<file path="src/rtl/uart_pkg.sv">
// rtl/uart_pkg.sv - shared UART constants: capture FSM state encodings and default baud divider
package uart_pkg;

  localparam logic [0:0] ST_WAIT = 1'b0;
  localparam logic [0:0] ST_ACK  = 1'b1;

  // clk cycles per bit minus 1; shared with uart_tx so both ends power up at the same rate
  localparam logic [15:0] UART_DEFAULT_DIVIDER = 16'd867;

endpackage

</file>
<file path="src/rtl/sync_fifo.sv">
// rtl/sync_fifo.sv - single-clock FIFO with push/pop/flush; level is the full/empty authority
module sync_fifo #(
  parameter int WIDTH = 8,
  parameter int DEPTH = 8,
  localparam int AW = (DEPTH > 1) ? $clog2(DEPTH) : 1,
  localparam int LW = $clog2(DEPTH + 1)
) (
  input  logic             clk,
  input  logic             rst_n,
  input  logic             push,
  input  logic             pop,
  input  logic             flush,
  input  logic [WIDTH-1:0] din,
  output logic [WIDTH-1:0] dout,
  output logic [LW-1:0]    level,
  output logic             full
);

  localparam logic [LW-1:0] FULL_LVL = LW'(DEPTH);

  logic [WIDTH-1:0] r_mem [DEPTH];
  logic [AW-1:0]    r_wr_ptr;
  logic [AW-1:0]    r_rd_ptr;
  logic [LW-1:0]    r_level;
  logic             w_pop;
  logic             w_push;

  // a push into a full FIFO is legal only when the head leaves on the same edge
  assign w_pop  = pop && (r_level != '0);
  assign w_push = push && ((r_level != FULL_LVL) || w_pop);

  always_ff @(posedge clk) begin
    if (!rst_n) begin
      r_wr_ptr <= '0;
      r_rd_ptr <= '0;
      r_level  <= '0;
    end else if (flush) begin
      r_wr_ptr <= '0;
      r_rd_ptr <= '0;
      r_level  <= '0;
    end else begin
      if (w_push) r_wr_ptr <= r_wr_ptr + AW'(1);
      if (w_pop)  r_rd_ptr <= r_rd_ptr + AW'(1);
      if (w_push && !w_pop)      r_level <= r_level + LW'(1);
      else if (!w_push && w_pop) r_level <= r_level - LW'(1);
    end
  end

  always_ff @(posedge clk) begin
    if (rst_n && !flush && w_push) r_mem[r_wr_ptr] <= din;
  end

  assign dout  = r_mem[r_rd_ptr];
  assign level = r_level;
  assign full  = (r_level == FULL_LVL);

endmodule

</file>
<file path="src/rtl/uart_rx_ctrl.sv">
// rtl/uart_rx_ctrl.sv - uart_rx bus-side controller: divider reg, byte capture handshake,
// receive FIFO, sticky overrun and idle timeout
module uart_rx_ctrl
  import uart_pkg::*;
#(
  parameter int          DEPTH           = 8,
  parameter logic [15:0] DEFAULT_DIVIDER = UART_DEFAULT_DIVIDER,
  parameter int          TIMEOUT_CYCLES  = 20000,
  localparam int         LW              = $clog2(DEPTH + 1)
) (
  input  logic          uart_clk,
  input  logic          uart_rst_n,
  input  logic          cfg_div_wr,
  input  logic [15:0]   cfg_div,
  output logic [15:0]   rx_divider,
  input  logic [7:0]    rx_data,
  input  logic          rx_ready,
  output logic          rx_ready_rst,
  output logic          rd_valid,
  output logic [7:0]    rd_data,
  input  logic          rd_ready,
  output logic [LW-1:0] fifo_level,
  output logic          overrun,
  input  logic          overrun_clr,
  output logic          idle_timeout
);

  localparam int            CW      = $clog2(TIMEOUT_CYCLES + 1);
  localparam logic [CW-1:0] TO_LAST = CW'(TIMEOUT_CYCLES - 1);
  localparam logic [CW-1:0] TO_MAX  = CW'(TIMEOUT_CYCLES);

  logic [0:0]    r_state;
  logic [15:0]   r_divider;
  logic          r_ready_rst;
  logic          r_overrun;
  logic          r_idle;
  logic [CW-1:0] r_idle_cnt;

  logic          w_capture;
  logic          w_pop;
  logic          w_push;
  logic          w_drop;
  logic          w_full;
  logic          w_cnt_clr;
  logic [LW-1:0] w_level;

  assign w_capture = (r_state == ST_WAIT) && rx_ready;
  assign w_pop     = rd_valid && rd_ready;
  assign w_drop    = w_capture && w_full && !w_pop;
  // a flush on the capture edge discards the byte as well
  assign w_push    = w_capture && !w_drop && !cfg_div_wr;
  assign w_cnt_clr = w_push || w_pop || cfg_div_wr;

  sync_fifo #(.WIDTH(8), .DEPTH(DEPTH)) u_fifo (
    .clk   (uart_clk),
    .rst_n (uart_rst_n),
    .push  (w_push),
    .pop   (w_pop),
    .flush (cfg_div_wr),
    .din   (rx_data),
    .dout  (rd_data),
    .level (w_level),
    .full  (w_full)
  );

  always_ff @(posedge uart_clk) begin
    if (!uart_rst_n) begin
      r_state     <= ST_WAIT;
      r_ready_rst <= 1'b0;
      r_divider   <= DEFAULT_DIVIDER;
      r_overrun   <= 1'b0;
    end else begin
      if (cfg_div_wr) r_divider <= cfg_div;
      if (w_drop)           r_overrun <= 1'b1;
      else if (overrun_clr) r_overrun <= 1'b0;
      case (r_state)
        ST_WAIT: if (rx_ready) begin
          r_ready_rst <= 1'b1;
          r_state     <= ST_ACK;
        end
        default: if (!rx_ready) begin
          r_ready_rst <= 1'b0;
          r_state     <= ST_WAIT;
        end
      endcase
    end
  end

  // counter parks at TIMEOUT_CYCLES so the pulse fires once per idle stretch
  always_ff @(posedge uart_clk) begin
    if (!uart_rst_n) begin
      r_idle_cnt <= '0;
      r_idle     <= 1'b0;
    end else begin
      r_idle <= !w_cnt_clr && (w_level != '0) && (r_idle_cnt == TO_LAST);
      if (w_cnt_clr || (w_level == '0)) r_idle_cnt <= '0;
      else if (r_idle_cnt != TO_MAX)    r_idle_cnt <= r_idle_cnt + CW'(1);
    end
  end

  assign rx_divider   = r_divider;
  assign rx_ready_rst = r_ready_rst;
  assign rd_valid     = (w_level != '0);
  assign fifo_level   = w_level;
  assign overrun      = r_overrun;
  assign idle_timeout = r_idle;

endmodule

</file>
<file path="config.mk">
export PLATFORM = asap7
export DESIGN_NAME = uart_rx_ctrl
export DESIGN_NICKNAME = d
export VERILOG_FILES = /design/src/rtl/uart_pkg.sv /design/src/rtl/sync_fifo.sv /design/src/rtl/uart_rx_ctrl.sv
export SDC_FILE = /design/constraint.sdc
export NUM_CORES = 1
export LEC_CHECK = 0
export BUFFER_PORTS_ARGS = -buffer_cell BUFx2_ASAP7_75t_R
export CORE_ASPECT_RATIO = 1.25
export CORE_MARGIN = 1
export CORE_UTILIZATION = 55
export CORNER = TC
export CTS_BUF_LIST = BUFx2_ASAP7_75t_R
export CTS_CLUSTER_SIZE = 24
export DETAILED_ROUTE_END_ITERATION = 10
export PLACE_DENSITY = 0.88
export SETUP_SLACK_MARGIN = 15.0
export SYNTH_ARGS = -nofsm -noshare
export SYNTH_HDL_FRONTEND = slang
export SYNTH_SLANG_ARGS = --single-unit
</file>
<file path="constraint.sdc">
# times in ps, capacitances in fF
create_clock -name uart_clk -period 420 [get_ports uart_clk]
set_input_delay 42 -clock uart_clk [delete_from_list [all_inputs] [get_ports uart_clk]]
set_output_delay 42 -clock uart_clk [all_outputs]
set_load 5 [all_outputs]
</file>
==> impl_summary.log, run 1 <==
[metrics] minimum clock period after layout: 386.3 ps
[metrics] count of vias placed by the detailed router: 5642
[metrics] worst slack, placed: 95.17 ps
[metrics] proportion of netlist area held by the largest area contributor: 41.18%
[metrics] number of buffers inserted during clock tree synthesis: 9
[metrics] clock latency at the later pin of the worst-skew pair: 73 ps
[metrics] gpl congestion: 0.5543
[metrics] CP max stage cell: DFFHQNx1_ASAP7_75t_R
[metrics] cell-internal power: 0.4165 mW
[metrics] total congestion overflow after global routing: 0
[metrics] overall routing resource usage: 9.320%
[metrics] largest net degree at the start of global routing: 73
[metrics] leak pwr: 79.72 nW
[metrics] proportion of layout cells with a drive suffix above 1: 34.94%
[metrics] max-slew violation total from the final report: 0
[metrics] number of stages on the worst hold path: 3
[metrics] number of fill cells: 701
[metrics] synthesized net count: 669
[metrics] CTS tree: done
[metrics] end point of the worst hold path: rx_divider[7]
[metrics] slew at the pin closest to its max-slew limit: 124.5 ps
[metrics] kind of launch point of the worst setup path: register
[metrics] highest-count cells in the layout ignoring fill and taps: DFFHQNx1_ASAP7_75t_R (112), BUFx2_ASAP7_75t_R (101), INVx1_ASAP7_75t_R (100)
[metrics] largest driver fanout on the critical path: 41
[metrics] Worst Hold Class: in -> reg
[metrics] Levels on crit path: 6
[metrics] combinational cell fraction of total power: 19.1%
[metrics] number of warnings issued by yosys: 1
[metrics] category of cells accounting for the largest share of critical-path delay: buffers and inverters
[metrics] Starting Density: 56.07%
[metrics] die outline height: 15.43 um
[metrics] antenna fix cells: 0
[metrics] horizontal die dimension: 12.74 um
[metrics] number of top-level pins: 62
[metrics] average detailed-routed wire length per instance: 1.876 um
[metrics] top achievable clock speed: 2.588 GHz
[metrics] count of endpoints failing setup in the final report: 0
[metrics] required time reported for the critical path endpoint: 378 ps
[metrics] type of the setup path with the least slack: reg -> out
[metrics] Post-Synthesis Cell Area: 79.32 um^2
[metrics] number of non-filler instances in the completed layout: 805
[metrics] total die area: 196.5 um^2
[metrics] number of optimization iterations in the first detailed-route pass: 4
[metrics] proportion of synthesized chip area in sequential cells: 41.18%
[metrics] buffer count from post-CTS setup fixing: 0
[metrics] Most used DFF post-synth: DFFHQNx1_ASAP7_75t_R
[metrics] unrepaired setup endpoints after global routing: no
[metrics] proportion of register bits with asynchronous set or reset after synthesis: 0%
[metrics] detailed placer's ending HPWL: 1078 um
[metrics] Worst Path Buf+Inv: 3
[metrics] Root Driver: BUFx2_ASAP7_75t_R
[metrics] most area-consuming cells after synthesis: DFFHQNx1_ASAP7_75t_R (41%), AND3x1_ASAP7_75t_R (7.2%), AO21x1_ASAP7_75t_R (6.5%), NAND2x1_ASAP7_75t_R (5.8%), OA211x2_ASAP7_75t_R (5.7%)
[metrics] number of instances in the placed design: 760
[metrics] buffer levels on the longest clock path: 2
[metrics] Arrival @ worst endpoint: 344 ps
[metrics] worst slew slack as a fraction of its limit: 61.09%
[metrics] row count: 49
[metrics] crit-path max cell delay: 59 ps
[metrics] Clock power frac: 22.9%
[metrics] clock skew: 7.653 ps
[metrics] Synth Instances: 638
[metrics] Final Hold Viols: 0
[metrics] Power Density: 6790 mW/mm^2
[metrics] # Max-Cap Violations: 0
[metrics] Switching Fraction: 28.82%
[metrics] length of routed M3 wiring: 776 um
[metrics] most common library cell in the layout ignoring fill and taps: DFFHQNx1_ASAP7_75t_R
[metrics] final setup TNS: 0 ps
[metrics] outcome: finished, final reports clean
[metrics] largest area contributor in the synthesized netlist: DFFHQNx1_ASAP7_75t_R
[metrics] FF-to-FF End: u_fifo.r_mem[1][4]
[metrics] Post-Route Hold Slack: 9.741 ps
[metrics] M4 layer wire length in the routed design: 148 um
[metrics] deepest level of the CTS H-tree: 3
[metrics] startpoint of the lowest-slack register-to-register path: u_fifo.level[0]
[metrics] layout overhead on the synthesized area: 8.658%
[metrics] via count of the first global-routing pass: 5256
[metrics] count of unresolved DRC violations after routing: 0
[metrics] reg-to-reg slack, setup: 89 ps
[metrics] final total power: 0.5852 mW
[metrics] sequential cell fraction of total power: 58.0%
[metrics] Port-buffer cells: 61
[metrics] capturing element type of the critical path: output port
[metrics] unique cell type count in the Yosys netlist: 39
[metrics] number of synthesized register bits: 112
[metrics] worst vdd rail ir drop: 3.988 mV
[metrics] CTS sink count: 112
[metrics] Initial DRC Count: 150
[metrics] area of the placeable core: 141.5 um^2
[metrics] total wire length: 1510 um
[metrics] clk slew on worst S/H paths: 52 ps
[metrics] cell depth of the worst flop-to-flop path: 5
[metrics] Hold Crit Start: cfg_div[7]
[metrics] number of nets in the layout: 733
[metrics] post-route fraction of the period consumed by the critical path: 91.99%
[metrics] first-pass GRT wire length: 2419 um
[metrics] number of vias per cell: 7.009
[metrics] length of routed wiring on M2: 515 um
[metrics] worst-case setup margin in the final layout: 33.66 ps
[metrics] mean instance size in the synthesized netlist: 0.1243 um^2
[metrics] number of routed nets with antenna violations: 0
[metrics] Psw: 0.1686 mW
[metrics] chain of cells forming the critical path: BUFx5, INVx1, OA211x2, AO21x1, OA21x2, BUFx2
[worst min-delay path, delay by kind of cell]
family	cells	cell delay, ps
compound gates	1	29
buf+inv	2	32
[cells in the mapped netlist, types with 2 or more instances]
| cell type | n |
|---|---|
| NAND2x1_ASAP7_75t_R | 53 |
| OA211x2_ASAP7_75t_R | 39 |
| AO21x2_ASAP7_75t_R | 30 |
| DFFHQNx1_ASAP7_75t_R | 112 |
| INVx1_ASAP7_75t_R | 100 |
| BUFx2_ASAP7_75t_R | 27 |
| AND4x1_ASAP7_75t_R | 10 |
| BUFx3_ASAP7_75t_R | 3 |
| OR2x2_ASAP7_75t_R | 12 |
| XOR2x2_ASAP7_75t_R | 2 |
| AOI21x1_ASAP7_75t_R | 2 |
| OAI21x1_ASAP7_75t_R | 7 |
| AO221x1_ASAP7_75t_R | 2 |
| OR4x1_ASAP7_75t_R | 7 |
| BUFx6f_ASAP7_75t_R | 4 |
| OR5x1_ASAP7_75t_R | 2 |
| AND2x2_ASAP7_75t_R | 11 |
| BUFx4f_ASAP7_75t_R | 2 |
| NAND2x2_ASAP7_75t_R | 8 |
| NOR2x1_ASAP7_75t_R | 13 |
| OR3x1_ASAP7_75t_R | 21 |
| BUFx12f_ASAP7_75t_R | 4 |
| XNOR2x2_ASAP7_75t_R | 2 |
| OA21x2_ASAP7_75t_R | 26 |
| AND3x1_ASAP7_75t_R | 65 |
| AO21x1_ASAP7_75t_R | 59 |
| AND5x1_ASAP7_75t_R | 3 |
[timing repair]
action	4_1_cts	5_1_grt
resized for setup	2	4
endpoints found under the hold margin	32	6
setup endpoints to repair	8	8
hold buffers	23	6
[kinds of logic (layout without fill, tap and decap cells)]
family / after synthesis / in the layout / share of synthesized area [%]
AND/OR/NAND/NOR: 209 / 209 / 24.54
AO/OA/AOI/OAI: 169 / 169 / 22.13
buffers and inverters: 142 / 211 / 10.92
flip-flops: 112 / 112 / 41.18
XOR/XNOR: 4 / 4 / 0.8088
adder cells (fa/ha/maj): 2 / 2 / 0.4228
[sequential cells by signal, summed over array words and instances (netlist names), named ones only]
| register | flops |
|---|---|
| u_fifo.r_wr_ptr | 3 |
| u_fifo.r_rd_ptr | 3 |
| u_fifo.level | 4 |
| r_state | 1 |
| r_idle_cnt | 15 |
| rx_ready_rst | 1 |
| idle_timeout | 1 |
| rx_divider | 16 |
| overrun | 1 |
| u_fifo.r_mem | 64 |
[worst max path at each step]
stage | startpoint | endpoint | slack, ps
2_1_floorplan | u_fifo.level[0] | u_fifo.level[2] | 115
3_3_place_gp | u_fifo.level[0] | u_fifo.level[2] | 107
3_5_place_dp | u_fifo.level[0] | u_fifo.level[2] | 95
4_1_cts | register | rd_data[6] | 20
5_1_grt | register | rd_data[4] | 18
6_report | register | rd_data[6] | 34
[power groups by stage]
stage	logic, mW	registers, mW	clock network, mW
after global routing	0.117	0.340	0.144
after floorplan	0.0884	0.352	0
after global placement	0.106	0.354	0
after detailed placement	0.107	0.354	0
final	0.112	0.339	0.134
after CTS	0.111	0.339	0.135
[layer usage]
layer  global-route usage, %  part of all wire, %  up-vias
M1                         -                    -     2257
M2                     19.67                   34     2970
M3                     19.15                   51      363
M4                     2.458                  9.8       52
M5                     4.097                  4.7        0
M6                         0                    0        0
M7                         0                    0        -
[stage by stage]
step,cell area (um^2),utilization [%]
final,86.18,60.93
after global routing,86.18,60.93
after CTS,85.72,60.60
after detailed placement,82.81,58.54
after global placement,82.81,58.54
after floorplan,79.32,-
[area by class of cell]
type	count	area [um^2]	share of cell area, %
flip-flops and latches	112	32.66	37.90
well taps	98	2.858	3.316
repair buffers	94	7.028	8.154
clock inverters	5	0.3937	0.4568
inverters	101	4.447	5.160
clock buffers	11	0.8019	0.9305
multi-input cells	384	38.00	44.09
(Power assumes the default switching activity.)
==> inputs of run 2 (changes only) <==
Settings changed: ABC_AREA set to 1, ABC_CLOCK_PERIOD_IN_PS set to 420.
==> run 2 against run 1 <==
Compared with the run above:
- critical path depth grew 1
- first-iteration DRC count down 41%
- total power up 2.4%
- combinational power up 6%
- clock power is essentially flat
- largest cell class unchanged
- sequential power grew 3%
==> impl_summary.log, run 2 <==
[metrics] Root Driver: BUFx2_ASAP7_75t_R
[metrics] number of routed nets with antenna violations: 0
[metrics] Arrival @ worst endpoint: 341 ps
[metrics] highest-count cells in the layout ignoring fill and taps: AO21x1_ASAP7_75t_R (119), DFFHQNx1_ASAP7_75t_R (112), BUFx2_ASAP7_75t_R (107)
[metrics] combinational cell fraction of total power: 19.9%
[metrics] largest net degree at the start of global routing: 33
[metrics] mean instance size in the synthesized netlist: 0.1306 um^2
[metrics] number of optimization iterations in the first detailed-route pass: 3
[metrics] FF-to-FF End: u_fifo.r_mem[6][3]
[metrics] first-pass GRT wire length: 2126 um
[metrics] clock latency at the later pin of the worst-skew pair: 72 ps
[metrics] number of instances in the placed design: 697
[metrics] largest area contributor in the synthesized netlist: DFFHQNx1_ASAP7_75t_R
[metrics] worst-case setup margin in the final layout: 37.17 ps
[metrics] max-slew violation total from the final report: 0
[metrics] global routing usage on M2: 18.20%
[metrics] clock skew: 7.720 ps
[metrics] worst slack, placed: 92.70 ps
[metrics] synthesized net count: 602
[metrics] number of buffers inserted during clock tree synthesis: 9
[metrics] Hold Crit Start: uart_rst_n
[metrics] capturing element type of the critical path: output port
[metrics] cell with the most instances after synthesis: AO21x1_ASAP7_75t_R
[metrics] total wire length: 1255 um
[metrics] leak pwr: 72.64 nW
[metrics] proportion of synthesized chip area in sequential cells: 43.81%
[metrics] overall routing resource usage: 8.615%
[metrics] outcome: finished, final reports clean
[metrics] sequential cell fraction of total power: 58.2%
[metrics] row count: 47
[metrics] most frequent cells after synthesis: AO21x1_ASAP7_75t_R (119), DFFHQNx1_ASAP7_75t_R (112), NAND2x1_ASAP7_75t_R (72)
[metrics] count of vias placed by the detailed router: 4880
[metrics] CTS tree: done
[metrics] Synth Instances: 571
[metrics] proportion of netlist area held by the largest area contributor: 43.81%
[metrics] minimum clock period after layout: 382.8 ps
[metrics] Starting Density: 56.66%
[metrics] detailed placer's ending HPWL: 895.4 um
[metrics] layout overhead on the synthesized area: 10.50%
[metrics] gpl congestion: 0.5522
[metrics] worst slew slack as a fraction of its limit: 72.29%
[metrics] cell-internal power: 0.4193 mW
[metrics] global routing M3 resource utilization: 17.96%
[metrics] M4 layer wire length in the routed design: 107 um
[metrics] unrepaired setup endpoints after global routing: no
[metrics] Switching Fraction: 30.03%
[metrics] fin util: 62.61%
[metrics] count of unresolved DRC violations after routing: 0
[metrics] global routing M4 resource utilization: 2.757%
[metrics] CTS sink count: 112
[metrics] Top reg by flops: u_fifo.r_mem
[metrics] Most used DFF post-synth: DFFHQNx1_ASAP7_75t_R
[metrics] final total power: 0.5993 mW
[metrics] Power Density: 7275 mW/mm^2
[metrics] reg-to-reg slack, setup: 77 ps
[metrics] slew at the pin closest to its max-slew limit: 88.67 ps
[metrics] final setup TNS: 0 ps
[metrics] type of the setup path with the least slack: reg -> out
[metrics] antenna fix cells: 0
[metrics] Initial DRC Count: 89
[metrics] top achievable clock speed: 2.612 GHz
[metrics] post-route fraction of the period consumed by the critical path: 91.15%
[metrics] die outline height: 15.02 um
[metrics] total die area: 186.4 um^2
[metrics] total congestion overflow after global routing: 0
[metrics] horizontal die dimension: 12.41 um
[metrics] length of routed M3 wiring: 650 um
[metrics] unique cell type count in the Yosys netlist: 30
[metrics] required time reported for the critical path endpoint: 378 ps
[metrics] cell depth of the worst flop-to-flop path: 6
[metrics] kind of launch point of the worst setup path: register
[metrics] proportion of layout cells with a drive suffix above 1: 26.56%
[metrics] # Max-Cap Violations: 0
[metrics] most common library cell in the layout ignoring fill and taps: AO21x1_ASAP7_75t_R
[metrics] Psw: 0.1800 mW
[metrics] number of nets in the layout: 681
[metrics] startpoint of the lowest-slack register-to-register path: u_fifo.level[2]
[metrics] Port-buffer cells: 61
[metrics] average detailed-routed wire length per instance: 1.676 um
[metrics] via count of the first global-routing pass: 4829
[metrics] worst vdd rail ir drop: 4.165 mV
[metrics] Final Hold Viols: 0
[metrics] number of stages on the worst hold path: 2
[metrics] area of the placeable core: 131.6 um^2
[metrics] count of endpoints failing setup in the final report: 0
[metrics] most area-consuming cells after synthesis: DFFHQNx1_ASAP7_75t_R (44%), AO21x1_ASAP7_75t_R (14%), NAND2x1_ASAP7_75t_R (8.4%), NOR2x1_ASAP7_75t_R (6.2%), OAI21x1_ASAP7_75t_R (5.9%)
[metrics] Clock power frac: 21.9%
[metrics] proportion of register bits with asynchronous set or reset after synthesis: 0%
[metrics] number of vias per cell: 6.515
[metrics] length of routed wiring on M2: 457 um
[metrics] clk slew on worst S/H paths: 51 ps
[metrics] most used routing layer: M2
[metrics] number of non-filler instances in the completed layout: 749
[metrics] end point of the worst hold path: overrun
[metrics] Post-Synthesis Cell Area: 74.55 um^2
[metrics] number of top-level pins: 62
[metrics] largest driver fanout on the critical path: 22
[metrics] flip-flop count of the largest register, all copies and words added: 64
[metrics] Worst Hold Class: in -> reg
[metrics] deepest level of the CTS H-tree: 3
[metrics] number of synthesized register bits: 112
[metrics] number of warnings issued by yosys: 1
[metrics] buffer levels on the longest clock path: 2
[run 2: kinds of logic after synthesis]
| family | count (synthesis) | synth area share [%] |
|---|---|---|
| DFF | 112 | 43.81 |
| adders and majority gates | 1 | 0.2738 |
| xor gates and xnor gates | 2 | 0.4303 |
| and+or+nand+nor | 178 | 22.47 |
| AOI/OAI and AO/OA | 195 | 25.19 |
| buffers and inverters | 83 | 7.823 |
[run 2: power by group through the flow]
| stage | sequential [mW] | clock (mW) | combinational (mW) |
|---|---|---|---|
| final | 0.349 | 0.131 | 0.119 |
| after global routing | 0.350 | 0.141 | 0.125 |
| after global placement | 0.363 | 0 | 0.112 |
| after detailed placement | 0.363 | 0 | 0.114 |
| after CTS | 0.349 | 0.132 | 0.119 |
| after floorplan | 0.361 | 0 | 0.0926 |
[run 2: routing by layer]
layer  vias to the layer above  share of wire, %
M4                          40               8.5
M6                           0                 0
M2                        2597                36
M7                           -                 0
M1                        2031                 -
M5                           0               3.1
M3                         212                52
[run 2: per-stage QoR]
| step | instance area [um^2] | hold WS, ps |
|---|---|---|
| after floorplan | 74.55 | 49.04 |
| after global placement | 78.54 | 51.42 |
| after detailed placement | 78.54 | 52.05 |
| after CTS | 82.19 | 0.1217 |
| after global routing | 82.38 | 0.02829 |
| final | 82.38 | 4.529 |
[run 2: layout make-up]
cell class	instances	area [um^2]
well taps	94	2.741
repair buffers	102	7.538
flip-flops and latches	112	32.66
fillers	685	49.19
inverters	49	2.216
clock inverters	6	0.4374
multi-input cells	376	36.06
clock buffers	10	0.7290
[run 2: what timing repair did]
| item | in CTS | in global routing |
|---|---|---|
| hold endpoints to repair | 38 | 11 |
| hold buffers | 34 | 2 |
| setup buffers | 0 | 0 |
| gates resized for setup | 0 | 2 |
| setup endpoints to repair | 0 | 8 |
[run 2: worst max-delay path by stage]
stage	from	endpoint	cells after the start
final	register	rd_data[4]	7
after floorplan	u_fifo.level[0]	idle_timeout	8
after CTS	register	rd_data[2]	7
after global routing	register	rd_data[6]	7
after detailed placement	u_fifo.level[2]	u_fifo.r_mem[4][2]	6
after global placement	u_fifo.level[2]	u_fifo.r_mem[0][6]	6
[run 2: critical path, cell delays in order, from the launching register on]
cell and delay (ps):
DFFHQNx1_ASAP7_75t_R 63, INVx1_ASAP7_75t_R 37, BUFx4f_ASAP7_75t_R 43, AO21x1_ASAP7_75t_R 30, AO21x1_ASAP7_75t_R 22, AO21x1_ASAP7_75t_R 25, NAND2x1_ASAP7_75t_R 12, BUFx2_ASAP7_75t_R 28
==> inputs of run 3 (changes only) <==
Settings changed: ABC_AREA 1 to 0, CTS_BUF_LIST BUFx2_ASAP7_75t_R to BUFx8_ASAP7_75t_R, SLEW_MARGIN set to 0.
==> run 3 against run 2 <==
Compared with the run above:
- design area grew 3.0%
- clock power up 40%
- fmax fell by 0.65%
- combinational power fell by 10%
- routed wire length increased by 17%
- critical endpoint is now rd_data[6]
- sequential share of layout area decreased by 1.2 points
- critical path type unchanged
- register-to-register slack improved by 18 ps
- largest cell class unchanged
==> impl_summary.log, run 3 (synthesis results as in run 1) <==
[metrics] outcome: finished, final reports clean
[metrics] Root Driver: BUFx8_ASAP7_75t_R
[metrics] Arrival @ worst endpoint: 343 ps
[metrics] row count: 49
[metrics] final setup TNS: 0 ps
[metrics] max-slew violation total from the final report: 0
[metrics] worst slew slack as a fraction of its limit: 62.35%
[metrics] CP max stage cell: BUFx3_ASAP7_75t_R
[metrics] number of nets in the layout: 704
[metrics] CTS tree: done
[metrics] cell-internal power: 0.4626 mW
[metrics] Top reg by flops: u_fifo.r_mem
[metrics] number of top-level pins: 62
[metrics] length of routed wiring on M2: 513 um
[metrics] quantity of gates resized following cts: 0
[metrics] number of optimization iterations in the first detailed-route pass: 3
[metrics] buffer count from post-CTS setup fixing: 0
[metrics] total wire length: 1472 um
[metrics] Power Density: 7459 mW/mm^2
[metrics] Worst Path Buf+Inv: 3
[metrics] count of vias placed by the detailed router: 5472
[metrics] die outline height: 15.43 um
[metrics] # Max-Cap Violations: 0
[metrics] length of routed M3 wiring: 749 um
[metrics] worst vdd rail ir drop: 4.110 mV
[metrics] area of the placeable core: 141.5 um^2
[metrics] M4 layer wire length in the routed design: 146 um
[metrics] proportion of layout cells with a drive suffix above 1: 31.86%
[metrics] flip-flop count of the largest register, all copies and words added: 64
[metrics] Port-buffer cells: 61
[metrics] horizontal die dimension: 12.74 um
[metrics] Final Hold Viols: 0
[metrics] layout overhead on the synthesized area: 7.004%
[metrics] Initial DRC Count: 144
[metrics] crit-path max cell delay: 57 ps
[metrics] Worst Hold Class: in -> reg
[metrics] category of cells accounting for the largest share of critical-path delay: buffers and inverters
[metrics] average detailed-routed wire length per instance: 1.897 um
[metrics] CTS sink count: 112
[metrics] worst-case setup margin in the final layout: 34.65 ps
[metrics] total congestion overflow after global routing: 0
[metrics] clock skew: 3.944 ps
[metrics] number of vias per cell: 7.052
[metrics] number of routed nets with antenna violations: 0
[metrics] minimum clock period after layout: 385.3 ps
[metrics] Psw: 0.1703 mW
[metrics] Post-Route Hold Slack: 10.56 ps
[metrics] count of endpoints failing setup in the final report: 0
[metrics] largest driver fanout on the critical path: 41
[metrics] total die area: 196.5 um^2
[metrics] number of buffers inserted during clock tree synthesis: 9
[metrics] combinational cell fraction of total power: 17.0%
[metrics] top achievable clock speed: 2.595 GHz
[metrics] Clock power frac: 29.1%
[metrics] sequential cell fraction of total power: 53.9%
[metrics] count of unresolved DRC violations after routing: 0
[metrics] highest-count cells in the layout ignoring fill and taps: DFFHQNx1_ASAP7_75t_R (112), INVx1_ASAP7_75t_R (102), AND3x1_ASAP7_75t_R (65)
[metrics] Starting Density: 56.07%
[metrics] detailed placer's ending HPWL: 1078 um
[metrics] most common library cell in the layout ignoring fill and taps: DFFHQNx1_ASAP7_75t_R
[metrics] leak pwr: 78.99 nW
[metrics] fin util: 60.00%
[metrics] overall routing resource usage: 9.172%
[metrics] clk slew on worst S/H paths: 20 ps
[metrics] post-route fraction of the period consumed by the critical path: 91.75%
[metrics] kind of launch point of the worst setup path: register
[metrics] hold buffer count at cts: 0
[metrics] clock latency at the later pin of the worst-skew pair: 57 ps
[metrics] deepest level of the CTS H-tree: 3
[metrics] via count of the first global-routing pass: 5146
[metrics] first-pass GRT wire length: 2379 um
[metrics] largest net degree at the start of global routing: 73
[metrics] Switching Fraction: 26.91%
[metrics] slew at the pin closest to its max-slew limit: 120.5 ps
[metrics] gpl congestion: 0.5543
[metrics] required time reported for the critical path endpoint: 378 ps
[metrics] antenna fix cells: 0
[metrics] type of the setup path with the least slack: reg -> out
[metrics] final total power: 0.6331 mW
[metrics] worst slack, placed: 95.17 ps
[metrics] chain of cells forming the critical path: BUFx3, INVx1, OA211x2, AO21x1, OA21x2, BUFx2
[metrics] capturing element type of the critical path: output port
[metrics] unrepaired setup endpoints after global routing: no
[metrics] buffer levels on the longest clock path: 2
[run 3: cell count changes in the layout (fill, tap and decap cells not counted), sizes merged, moves of 31 or more]
cell | before | now
OAI21 | 38 | 7
AO21 | 129 | 89
OA211 | 1 | 39
NOR2 | 62 | 13
BUF | 112 | 74
AND3 | 21 | 66
INV | 55 | 108
[run 3: path summary, 6_finish.rpt]
kind                           start            endpoint  slack, ps  depth (start not counted)
setup / recovery            register          rd_data[6]         35                          6
setup reg to reg     u_fifo.level[0]     u_fifo.level[2]         94                          8
hold reg to reg   u_fifo.r_mem[4][2]  u_fifo.r_mem[4][2]         66                          2
hold / removal              rx_ready             r_state         11                          2
[run 3: power by group through the flow]
stage / Sequential, mW / Combinational [mW] / Clock, mW
finish: 0.341 / 0.107 / 0.184
detailed placement: 0.354 / 0.107 / 0
global placement: 0.354 / 0.106 / 0
floorplan: 0.352 / 0.0884 / 0
global route: 0.342 / 0.112 / 0.196
CTS: 0.342 / 0.107 / 0.187
[run 3: worst reg2reg max path: cells and delay by family, from the launching register on]
| kind | cells | stage delay (ps) |
|---|---|---|
| AO/OA/AOI/OAI | 2 | 63 |
| AND/OR/NAND/NOR | 4 | 115 |
| adder cells (fa/ha/maj) | 1 | 31 |
| buffers and inverters | 1 | 20 |
| flip-flops | 1 | 86 |
[run 3: area by class of cell]
class / count / area [um^2]
multi-input cells: 384 / 38.00
inverters: 101 / 4.447
clock buffers: 9 / 1.575
flip-flops and latches: 112 / 32.66
fillers: 711 / 56.59
clock inverters: 7 / 0.4811
well taps: 98 / 2.858
repair buffers: 65 / 4.855
[run 3: layer usage]
metal / part of all wire [%] / track usage [%] / up-vias
M7: 0 / 0 / -
M6: 0 / 0 / 0
M5: 4.3 / 3.547 / 0
M4: 9.9 / 2.962 / 47
M3: 51 / 18.65 / 326
M2: 35 / 19.54 / 2900
M1: - / - / 2199
[run 3: per-stage QoR]
stage	cell area, um^2	std cells
floorplan	79.32	638
global placement	82.81	760
detailed placement	82.81	760
CTS	84.87	776
global route	84.87	776
finish	84.87	776
